--- config.mk ---
export PLATFORM = ihp-sg13g2
export DESIGN_NAME = gate_op_arbiter
export DESIGN_NICKNAME = d
export VERILOG_FILES = /design/src/rtl/gate_op_arbiter.sv
export SDC_FILE = /design/constraint.sdc
export NUM_CORES = 1
export LEC_CHECK = 0
export BUFFER_PORTS_ARGS = -buffer_cell sg13g2_buf_4
export CAP_MARGIN = 20
export CORE_ASPECT_RATIO = 0.8
export CORE_MARGIN = 25
export CORE_UTILIZATION = 50
export DETAILED_ROUTE_END_ITERATION = 8
export PLACE_DENSITY = 0.86
export SETUP_SLACK_MARGIN = 0.02
export SLEW_MARGIN = 20
export SYNTH_ARGS = -nofsm -noshare
export SYNTH_HDL_FRONTEND = slang
export SYNTH_SLANG_ARGS = --single-unit
--- constraint.sdc ---
create_clock -name clk -period 1.71 [get_ports clk]
set_clock_uncertainty 0.15 [all_clocks]
set_input_delay 0.171 -clock clk [delete_from_list [all_inputs] [get_ports clk]]
set_output_delay 0.171 -clock clk [all_outputs]
set_load 0.1 [all_outputs]
--- src/rtl/gate_op_arbiter.sv ---
// gate_op_arbiter: round-robin sharing of one registered bitwise logic-op unit between NUM_REQ valid/ready requesters
module gate_op_arbiter #(
  parameter int NUM_REQ = 4,
  parameter int WIDTH   = 8,
  parameter int ID_W    = 2
) (
  input  logic                     clk,
  input  logic                     rst_n,
  input  logic [NUM_REQ-1:0]       req_valid,
  output logic [NUM_REQ-1:0]       req_ready,
  input  logic [3*NUM_REQ-1:0]     req_op,
  input  logic [WIDTH*NUM_REQ-1:0] req_a,
  input  logic [WIDTH*NUM_REQ-1:0] req_b,
  output logic                     rsp_valid,
  input  logic                     rsp_ready,
  output logic [WIDTH-1:0]         rsp_data,
  output logic [ID_W-1:0]          rsp_id,
  output logic                     busy
);
  typedef enum logic [1:0] {IDLE, EXEC, RESP} state_t;
  state_t state, state_nxt;
  logic [ID_W-1:0] rr_ptr, grant, id_q;
  logic found, take;
  logic [2:0] op_q;
  logic [WIDTH-1:0] a_q, b_q, base, res;
  always_comb begin
    found = 1'b0;
    grant = '0;
    for (int k = NUM_REQ-1; k >= 0; k--) begin
      if (req_valid[(int'(rr_ptr) + k) % NUM_REQ]) begin
        found = 1'b1;
        grant = ID_W'((int'(rr_ptr) + k) % NUM_REQ);
      end
    end
  end
  assign take = state == IDLE && found;
  assign req_ready = (rst_n && take) ? NUM_REQ'(1) << grant : '0;
  assign busy = state != IDLE;
  assign base = op_q[1:0] == 2'd0 ? a_q & b_q :
                op_q[1:0] == 2'd1 ? a_q | b_q :
                op_q[1:0] == 2'd2 ? a_q ^ b_q : a_q;
  assign res = (op_q[2] ^ (op_q[1:0] == 2'd3)) ? ~base : base;
  always_comb begin
    state_nxt = state;
    state_nxt = take ? EXEC :
                state == EXEC ? RESP :
                (state == RESP && rsp_ready) ? IDLE : state;
  end
  always_ff @(posedge clk or negedge rst_n) begin
    if (!rst_n) begin
      state     <= IDLE;
      rr_ptr    <= '0;
      id_q      <= '0;
      op_q      <= '0;
      a_q       <= '0;
      b_q       <= '0;
      rsp_valid <= 1'b0;
      rsp_data  <= '0;
      rsp_id    <= '0;
    end else begin
      state <= state_nxt;
      if (take) begin
        op_q   <= req_op[3*grant +: 3];
        a_q    <= req_a[WIDTH*grant +: WIDTH];
        b_q    <= req_b[WIDTH*grant +: WIDTH];
        id_q   <= grant;
        rr_ptr <= (grant == ID_W'(NUM_REQ-1)) ? '0 : grant + 1'b1;
      end
      if (state == EXEC) begin
        rsp_data  <= res;
        rsp_id    <= id_q;
        rsp_valid <= 1'b1;
      end
      if (state == RESP && rsp_ready) rsp_valid <= 1'b0;
    end
  end
endmodule
==> impl_metrics.toml, run 1 <==
[status]
result_of_the_run = "finished, final reports clean"

[clock_tree]
cts_inserted_buffers = 9
tritoncts = "built"
htreeDepth = 3
cts-root-to-sink-buffers = 2
tritoncts_num_sinks = 36
cts.clk_slew.worst_paths_ns = 0.05
cts.root.buffer_cell = "sg13g2_buf_4"
clkLatencyLatePin_ns = 0.23

[sta]
timing.setup.tns_ns = 0
timing.final.hold_violations = 0
drv_fanout = 0
max-slew-margin-rel_pct = 87.1
min_period_ns = 1.60
timing_max_transition_violations_final = 0
grt_setup_unrepaired = "false"
setup_viol = 0
timing.final.crit_share_pct = 93.8
worstMarginPinSlew_ns = 0.322
worst_case_hold_slack_ns = 0.0306
maxClockFrequency_mhz = 624

[routing]
drt-vias-per-instance = 6.33
post_drt_wl_per_cell_um = 27.7
ant_nets = 0
detailroute.via_count = 3297
drt_pass1_iterations = 5
initialDrtViolationCount = 283
wl_um = 14500
drc_errors = 0

[critical_path]
critical_path.startpoint_type = "flip-flop"
end_kind = "output pin"
worst-endpoint-required_ns = 1.39
arrival_ns = 1.28
timing.critical_path.fanout_max = 8
worst-setup-path-type = "reg -> out"

[floorplanning]
n_tap_cell = 0
floorplan.die.width_um = 164
fp-row-count = 23
ports = 99
coreArea_um2 = 9850
floorplan.initialDensity_pct = 52.7
design.die.area_um2 = 23100
die_height_um = 141

[synthesis]
ys_types = 29
ys_seq_area_share_pct = 34.0
synth-seq-cells = 36
netlist_area_um2 = 5190
synthesis.yosys.warnings = 1
postSynthAreaPerCell_um2 = 13.4
synthesis.instances = 388
postSynthNetCount = 471

[cells_and_area]
num-fill-cells = 482
layout.area.seq_um2 = 1760
synthToLayoutAreaGrowth_pct = 33.5
final_layout_size_suffix_gt1_share_pct = 24.4
nNetsFinal = 602
diodes = 0
multiInputGateArea_um2 = 3020

[global_route]
gr-usage-all-layers_pct = 8.62
largest_net_degree_at_the_start_of_global_routing = 9
global_route_wire_length_before_repair_um = 22200
vias_in_the_first_global_route = 3344
grt_overflow = 0
initial_antenna_violation_count = 0

[placement]
gpl.final_weighted_congestion = 0.584
port_buffers = 98
dp_hpwl_um = 12100

[job]
maxCapViolations = 0

[power_and_ir_drop]
worst_ir_drop_vdd_mv = 6.93
cellLeakagePower_nw = 234
power_density_nw_per_um2 = 715

[hold_path]
hold_path_class = "in -> reg"
## per-layer routing
metal / global-route usage (%) / vias up / wire [µm]
Metal1: - / 1659 / -
Metal3: 13.9 / 151 / 6590
Metal2: 21.2 / 1483 / 7040
Metal4: 0.217 / 4 / 777
Metal5: 0 / - / 37
## cells in the final DEF (no fill, tap or decap)
master / synthesis / final
sg13g2_nor2b_2: 1 / 3
sg13g2_or3_2: 0 / 1
sg13g2_nand2b_1: 6 / 5
sg13g2_o21ai_1: 51 / 51
sg13g2_buf_4: 1 / 108
sg13g2_a21oi_1: 45 / 45
sg13g2_nand2b_2: 0 / 1
sg13g2_a221oi_1: 16 / 16
sg13g2_and2_1: 1 / 1
sg13g2_a22oi_1: 7 / 7
sg13g2_mux2_2: 1 / 1
sg13g2_dlygate4sd3_1: 0 / 1
sg13g2_a21oi_2: 1 / 1
sg13g2_a21o_1: 23 / 23
sg13g2_nor3_2: 1 / 1
sg13g2_nor3_1: 9 / 9
sg13g2_dfrbpq_1: 36 / 36
sg13g2_or2_2: 0 / 1
sg13g2_buf_1: 19 / 43
sg13g2_nand2_1: 32 / 32
sg13g2_buf_8: 1 / 2
sg13g2_buf_2: 6 / 3
sg13g2_nor2b_1: 10 / 8
sg13g2_nor2_1: 28 / 26
sg13g2_nand3_1: 15 / 15
sg13g2_mux2_1: 16 / 16
sg13g2_or2_1: 12 / 11
sg13g2_inv_1: 28 / 32
sg13g2_nor2_2: 3 / 5
sg13g2_xnor2_1: 8 / 8
sg13g2_nor4_1: 9 / 9
## cell type report
cell class,count,area share (%)
clock buffer,9,1.88
sequential,36,25.4
clock inverter,4,0.314
multi-input combinational,296,43.6
inverter,28,2.20
timing repair buffer,148,26.5
## path summary, 6_finish.rpt
path	slack, ns	from	endpoint	depth (start not counted)
max	0.11	rr_ptr[1]$_DFFE_PN0P_	req_ready[2]	7
min	0.03	rsp_ready	state[1]$_DFFE_PN0P_	3
max reg2reg	0.17	rr_ptr[1]$_DFFE_PN0P_	op_q[1]$_DFFE_PN0P_	6
min reg2reg	0.14	rsp_data[3]$_DFFE_PN0P_	rsp_data[3]$_DFFE_PN0P_	2
max in group asynchronous	0.54	rst_n	rsp_data[4]$_DFFE_PN0P_	4
min in group asynchronous	0.37	rst_n	state[1]$_DFFE_PN0P_	2
## where the power goes
group / switching, mW / internal (mW) / total (mW)
clock network: 0.206 / 0.200 / 0.406
logic: 1.56 / 1.03 / 2.59
registers: 0.262 / 1.70 / 1.96
total: 2.03 / 2.93 / 4.96
## flip-flops by register name, summed over array words and instances, names as in the netlist
name,flops
a_q,8
b_q,8
rsp_data,8
op_q,3
id_q,2
rr_ptr,2
rsp_id,2
state,2
rsp_valid,1
## critical path: stages, from the launching register on
cell and delay (ns):
sg13g2_dfrbpq_1 0.25, sg13g2_buf_1 0.13, sg13g2_nand2b_1 0.10, sg13g2_a21oi_1 0.15
sg13g2_buf_4 0.16, sg13g2_nor2_1 0.06, sg13g2_nor2_2 0.08, sg13g2_buf_8 0.13
## synthesized netlist by cell type
cell	number	area, µm²
sg13g2_mux2_1	16	290
sg13g2_dfrbpq_1	36	1760
sg13g2_inv_1	28	152
sg13g2_nand2_1	32	232
sg13g2_mux2_2	1	20.0
sg13g2_buf_1	19	138
sg13g2_buf_8	1	23.6
sg13g2_nand3_1	15	136
sg13g2_a221oi_1	16	232
sg13g2_o21ai_1	51	463
sg13g2_buf_16	1	45.4
sg13g2_buf_4	1	14.5
sg13g2_a21oi_2	1	14.5
sg13g2_a22oi_1	7	75.9
sg13g2_nor3_1	9	81.6
sg13g2_xnor2_1	8	116
sg13g2_nor4_1	9	98.0
sg13g2_nor2b_2	1	12.7
sg13g2_nor2_1	28	203
sg13g2_a21o_1	23	292
sg13g2_or3_1	1	12.7
sg13g2_nor2_2	3	32.7
sg13g2_and2_1	1	9.07
sg13g2_a21oi_1	45	408
sg13g2_nor3_2	1	16.3
sg13g2_nand2b_1	6	54.4
sg13g2_buf_2	6	54.4
sg13g2_or2_1	12	109
sg13g2_nor2b_1	10	90.7
## per-stage QoR
step	utilization [%]	power (mW)	setup slack [ns]	cell area [µm²]	std cells
floorplan	-	3.80	0.0616	5210	388
global placement	68.2	4.40	0.255	6720	504
detailed placement	68.2	4.51	0.178	6720	504
CTS	70.0	4.93	0.0318	6890	519
global route	70.4	5.27	0.0239	6930	521
finish	70.4	4.96	0.107	6930	521
## kinds of logic (layout without fill, tap and decap cells)
group	Yosys count	after routing	synth area share, %
buffers and inverters	56	189	8.25
DFF	36	36	34.0
muxes	17	17	5.98
AOI/OAI and AO/OA	143	143	28.6
xor gates and xnor gates	8	8	2.24
and+or+nand+nor	128	128	21.0
## timing repair
action,in CTS,in global routing
hold buffers,1,0
pin swaps,1,1
endpoints found under the setup margin,1,3
hold endpoints to repair,2,0
gates resized for setup,1,5
setup buffers,1,2
(Power assumes the default switching activity.)
==> run 2: changes to the inputs <==
--- a/config.mk
+++ b/config.mk
@@ -11,8 +11,9 @@
 export CORE_MARGIN = 25
 export CORE_UTILIZATION = 50
 export DETAILED_ROUTE_END_ITERATION = 8
+export MAX_ROUTING_LAYER = Metal4
 export PLACE_DENSITY = 0.86
-export SETUP_SLACK_MARGIN = 0.02
+export SETUP_SLACK_MARGIN = 0.5
 export SLEW_MARGIN = 20
 export SYNTH_ARGS = -nofsm -noshare
 export SYNTH_HDL_FRONTEND = slang
==> impl_metrics.toml, run 2 (same netlist as run 1, synthesis figures left out) <==
[status]
result_of_the_run = "finished, final reports clean"

[power_and_ir_drop]
worst_ir_drop_vdd_mv = 9.45
power_density_nw_per_um2 = 727
cellLeakagePower_nw = 220

[clock_tree]
tritoncts_num_sinks = 36
cts.root.buffer_cell = "sg13g2_buf_4"
cts-root-to-sink-buffers = 2
htreeDepth = 3
clkLatencyLatePin_ns = 0.24
tritoncts = "built"
cts_inserted_buffers = 9
cts.clk_slew.worst_paths_ns = 0.04

[critical_path]
worst_r2r_startpoint = "rr_ptr[1]$_DFFE_PN0P_"
critical_path.startpoint_type = "flip-flop"
critPathMaxStageDelay_ns = 0.23
critical_path.reg2reg.endpoint = "a_q[6]$_DFFE_PN0P_"
timing.critical_path.fanout_max = 4
critical_path.slowest_cell = "sg13g2_dfrbpq_2"
path_cells = "nand2_1 -> nor3_1 -> or3_2 -> nor2b_2 -> buf_8"
worstSetupStartpoint = "rr_ptr[1]$_DFFE_PN0P_"
number_of_cells_on_the_worst_reg_to_reg_path = 9
worst-setup-path-type = "reg -> out"
arrival_ns = 1.20
regToRegSetupSlack_ns = 0.25
end_kind = "output pin"
worst-endpoint-required_ns = 1.39
critPathCapture = "req_ready[0]"

[cells_and_area]
final_layout_size_suffix_gt1_share_pct = 28.9
mostFrequentLayoutCells = "106 x sg13g2_buf_4, 61 x sg13g2_buf_1, 51 x sg13g2_o21ai_1, 43 x sg13g2_a21oi_1, 32 x sg13g2_inv_1"
most_common_cell_after_layout_fill_and_taps_aside = "sg13g2_buf_4"
biggestRegsByFlops = "a_q (8), b_q (8), rsp_data (8)"
nNetsFinal = 639
diodes = 0
synthToLayoutAreaGrowth_pct = 46.3
num-fill-cells = 379

[routing]
wl_um = 16500
detailroute.via_count = 3671
drt_pass1_iterations = 4
initialDrtViolationCount = 398
post_drt_wl_per_cell_um = 29.5
ant_nets = 0
drc_errors = 0
drt-vias-per-instance = 6.54

[sta]
timing_max_transition_violations_final = 0
max-slew-margin-rel_pct = 83.4
grt_setup_unrepaired = "true"
worst_case_hold_slack_ns = 0.0304
drv_fanout = 0
min_period_ns = 1.52
timing.final.hold_violations = 0
worstMarginPinSlew_ns = 0.416
timing.final.crit_share_pct = 88.9
maxClockFrequency_mhz = 658
setup_viol = 0
timing.setup.tns_ns = 0

[floorplanning]
design.die.area_um2 = 23100
n_tap_cell = 0
coreArea_um2 = 9850
ports = 99
floorplan.initialDensity_pct = 52.7
floorplan.die.width_um = 164
fp-row-count = 23
die_height_um = 141

[global_route]
vias_in_the_first_global_route = 3515
initial_antenna_violation_count = 0
gr-usage-all-layers_pct = 12.6
grt_overflow = 0
global_route_wire_length_before_repair_um = 23700
largest_net_degree_at_the_start_of_global_routing = 9

[placement]
port_buffers = 98
gpl.final_weighted_congestion = 0.720
dp_hpwl_um = 12200

[hold_path]
hold_path_class = "in -> reg"

[job]
maxCapViolations = 0
-- run 2: changes by cell type in the layout (fill, tap and decap cells not counted), moves of 6 or more --
cell             before  now
sg13g2_buf_8          2   17
sg13g2_dfrbpq_2       0    6
sg13g2_dfrbpq_1      36   30
sg13g2_buf_1         43   61
sg13g2_buf_2          3   10
-- run 2: repair_timing --
item                                    CTS  global route
resized for setup                        29            22
hold buffers                              1             0
setup buffers                            23            16
endpoints found under the hold margin     1             0
pin swaps                                14            20
endpoints found under the setup margin   33            35
-- run 2: metal layers --
layer | wire (µm) | global-route usage (%)
Metal4 | 1110 | 0.256
Metal2 | 8080 | 22.2
Metal3 | 7360 | 14.9
Metal5 | 0 | -
-- run 2: area by class of cell --
cell class,instances,area [µm²],share of cell area [%]
Clock buffer,12,152,2.01
Clock inverter,4,21.8,0.287
Inverter,28,152,2.01
Multi-Input combinational cell,296,3070,40.4
Sequential cell,36,1770,23.4
Timing Repair Buffer,185,2430,32.0
-- run 2: report_power, final --
part	switching, mW	total (mW)	internal (mW)
registers	0.262	1.97	1.71
clock network	0.225	0.445	0.220
logic	1.75	3.10	1.36
-- run 2: how the worst min path moves through the flow --
stage / startpoint / end / cells past startpoint
6_report: rsp_ready / state[1]$_DFFE_PN0P_ / 3
3_5_place_dp: rsp_data[0]$_DFFE_PN0P_ / rsp_data[0]$_DFFE_PN0P_ / 2
2_1_floorplan: rst_n / a_q[0]$_DFFE_PN0P_ / 0
5_1_grt: req_op[0] / op_q[0]$_DFFE_PN0P_ / 3
3_3_place_gp: rsp_data[0]$_DFFE_PN0P_ / rsp_data[0]$_DFFE_PN0P_ / 2
4_1_cts: rsp_ready / state[1]$_DFFE_PN0P_ / 3
-- run 2: critical path: cells and delay by family, from the launching register on --
family	cells	cell delay [ns]
DFF	1	0.23
and+or+nand+nor	4	0.61
buffers and inverters	1	0.12
-- run 2: metrics by stage --
step | instance area [µm²] | util [%] | setup slack (ns) | instances | power (mW)
after floorplan | 5330 | - | 0.168 | 388 | 3.92
after global placement | 6780 | 68.9 | 0.209 | 505 | 4.45
after detailed placement | 6780 | 68.9 | 0.164 | 505 | 4.56
after CTS | 7300 | 74.1 | 0.255 | 545 | 5.18
after global routing | 7600 | 77.1 | 0.150 | 561 | 5.81
final | 7600 | 77.1 | 0.191 | 561 | 5.52
==> run 3: changes to the inputs <==
--- a/config.mk
+++ b/config.mk
@@ -7,12 +7,14 @@
 export LEC_CHECK = 0
 export BUFFER_PORTS_ARGS = -buffer_cell sg13g2_buf_4
 export CAP_MARGIN = 20
+export CELL_PAD_IN_SITES_DETAIL_PLACEMENT = 1
+export CELL_PAD_IN_SITES_GLOBAL_PLACEMENT = 2
 export CORE_ASPECT_RATIO = 0.8
 export CORE_MARGIN = 25
-export CORE_UTILIZATION = 50
+export CORE_UTILIZATION = 32
 export DETAILED_ROUTE_END_ITERATION = 8
 export MAX_ROUTING_LAYER = Metal4
-export PLACE_DENSITY = 0.86
+export PLACE_DENSITY = 0.91
 export SETUP_SLACK_MARGIN = 0.5
 export SLEW_MARGIN = 20
 export SYNTH_ARGS = -nofsm -noshare
==> impl_metrics.toml, run 3 (same netlist as run 1, synthesis figures left out) <==
[global_route]
global_route.usage.metal3_pct = 11.8
initial_antenna_violation_count = 0
gr-usage-all-layers_pct = 10.0
vias_in_the_first_global_route = 3667
grt_overflow = 0
grt_util_metal4_pct = 0.287
global_route_wire_length_before_repair_um = 25500
gr-usage-metal2_pct = 17.4
largest_net_degree_at_the_start_of_global_routing = 9
grt.busiest_layer = "Metal2"

[placement]
port_buffers = 98
pre_cts_setup_slack_ns = 0.164
gpl.final_weighted_congestion = 0.689
dp_hpwl_um = 13100
placed_cells = 501

[sta]
setup_viol = 0
worst_case_hold_slack_ns = 0.0655
timing.final.hold_violations = 0
grt_setup_unrepaired = "true"
timing.setup.tns_ns = 0
maxClockFrequency_mhz = 725
max-slew-margin-rel_pct = 89.3
timing_max_transition_violations_final = 0
setup_slack_ns = 0.331
timing.final.crit_share_pct = 80.7
drv_fanout = 0
min_period_ns = 1.38
worstMarginPinSlew_ns = 0.268

[critical_path]
timing.critical_path.buf_inv = 4
worst-setup-path-type = "reg -> reg"
critical_path.reg2reg.endpoint = "b_q[4]$_DFFE_PN0P_"
arrival_ns = 1.29
worst-endpoint-required_ns = 1.62
end_kind = "flip-flop"
critical_path.slowest_cell = "sg13g2_dfrbpq_2"
path_cells = "buf_8 -> buf_2 -> nand2b_1 -> a21oi_2 -> buf_2 -> buf_4 -> o21ai_1 -> a21oi_2 -> a21o_1"
timing.critical_path.fanout_max = 5
regToRegSetupSlack_ns = 0.33
critPathMaxStageDelay_ns = 0.21
number_of_cells_on_the_worst_reg_to_reg_path = 9
cpLargestDelayFamily = "compound AO/OA/AOI/OAI gates"
worst_r2r_startpoint = "rr_ptr[1]$_DFFE_PN0P_"
critical_path.startpoint_type = "flip-flop"

[floorplanning]
floorplan.die.width_um = 192
die_height_um = 164
coreArea_um2 = 15500
n_tap_cell = 0
floorplan.initialDensity_pct = 33.5
fp-row-count = 29
ports = 99
design.die.area_um2 = 31500

[routing]
drt-vias-per-instance = 5.96
post_drt_wl_per_cell_um = 30.6
wl_um = 17300
detailroute.via_count = 3366
ant_nets = 0
drc_errors = 0
initialDrtViolationCount = 250
drt_pass1_iterations = 4

[cells_and_area]
post-route-util_pct = 50.0
nNetsFinal = 644
multiInputGateArea_um2 = 3150
layout.area.seq_um2 = 1770
diodes = 0
post_layout_nonfiller_instances = 565
most_common_cell_after_layout_fill_and_taps_aside = "sg13g2_buf_4"
synthToLayoutAreaGrowth_pct = 49.6
mostFrequentLayoutCells = "98 x sg13g2_buf_4, 54 x sg13g2_buf_1, 51 x sg13g2_o21ai_1, 36 x sg13g2_a21oi_1, 32 x sg13g2_inv_1"
biggestRegsByFlops = "a_q (8), b_q (8), rsp_data (8)"
num-fill-cells = 1126
final_layout_size_suffix_gt1_share_pct = 33.1

[job]
maxCapViolations = 0

[clock_tree]
clkLatencyLatePin_ns = 0.17
cts_inserted_buffers = 9
cts.clk_slew.worst_paths_ns = 0.03
htreeDepth = 3
tritoncts_num_sinks = 36
cts.root.buffer_cell = "sg13g2_buf_8"
tritoncts = "built"
cts-root-to-sink-buffers = 2

[power_and_ir_drop]
worst_ir_drop_vdd_mv = 8.79
cellLeakagePower_nw = 487
power_density_nw_per_um2 = 747

[status]
result_of_the_run = "finished, final reports clean"

[hold_path]
hold_path_class = "in -> async"
-- run 3: how the worst max path moves through the flow --
stage | from | endpoint | depth (start not counted)
4_1_cts | rr_ptr[0]$_DFFE_PN0P_ | req_ready[0] | 6
3_3_place_gp | req_valid[2] | a_q[1]$_DFFE_PN0P_ | 8
6_report | rr_ptr[1]$_DFFE_PN0P_ | b_q[4]$_DFFE_PN0P_ | 9
5_1_grt | rr_ptr[1]$_DFFE_PN0P_ | b_q[4]$_DFFE_PN0P_ | 9
3_5_place_dp | req_valid[2] | b_q[1]$_DFFE_PN0P_ | 8
2_1_floorplan | state[1]$_DFFE_PN0P_ | req_ready[2] | 5
-- run 3: where the power goes --
| part | total (mW) | switching [mW] | internal, mW |
|---|---|---|---|
| registers | 1.95 | 0.242 | 1.71 |
| logic | 3.20 | 1.78 | 1.42 |
| clock network | 0.650 | 0.243 | 0.406 |
-- run 3: per-stage QoR --
step	cell area [µm²]	power, mW
5_1_grt	7770	6.16
3_3_place_gp	6710	4.46
2_1_floorplan	5330	3.92
3_5_place_dp	6710	4.54
4_1_cts	7340	5.44
6_report	7770	5.80
-- run 3: layout make-up --
class / count / share of cell area, %
multi-input combinational: 296 / 40.5
timing repair buffer: 190 / 31.5
sequential: 36 / 22.8
clock buffer: 11 / 2.92
inverter: 28 / 1.96
clock inverter: 4 / 0.280
-- run 3: timing repair --
item	in CTS	in global routing
setup endpoints to repair	28	35
cloned	0	0
setup buffers	28	21
resized for setup	38	43
hold buffers	0	0
pin swaps	18	24
-- run 3: routing by layer --
layer / vias to the layer above / wire length (µm)
Metal1: 1747 / -
Metal4: 0 / 388
Metal3: 73 / 7740
Metal2: 1546 / 9140
Metal5: - / 0
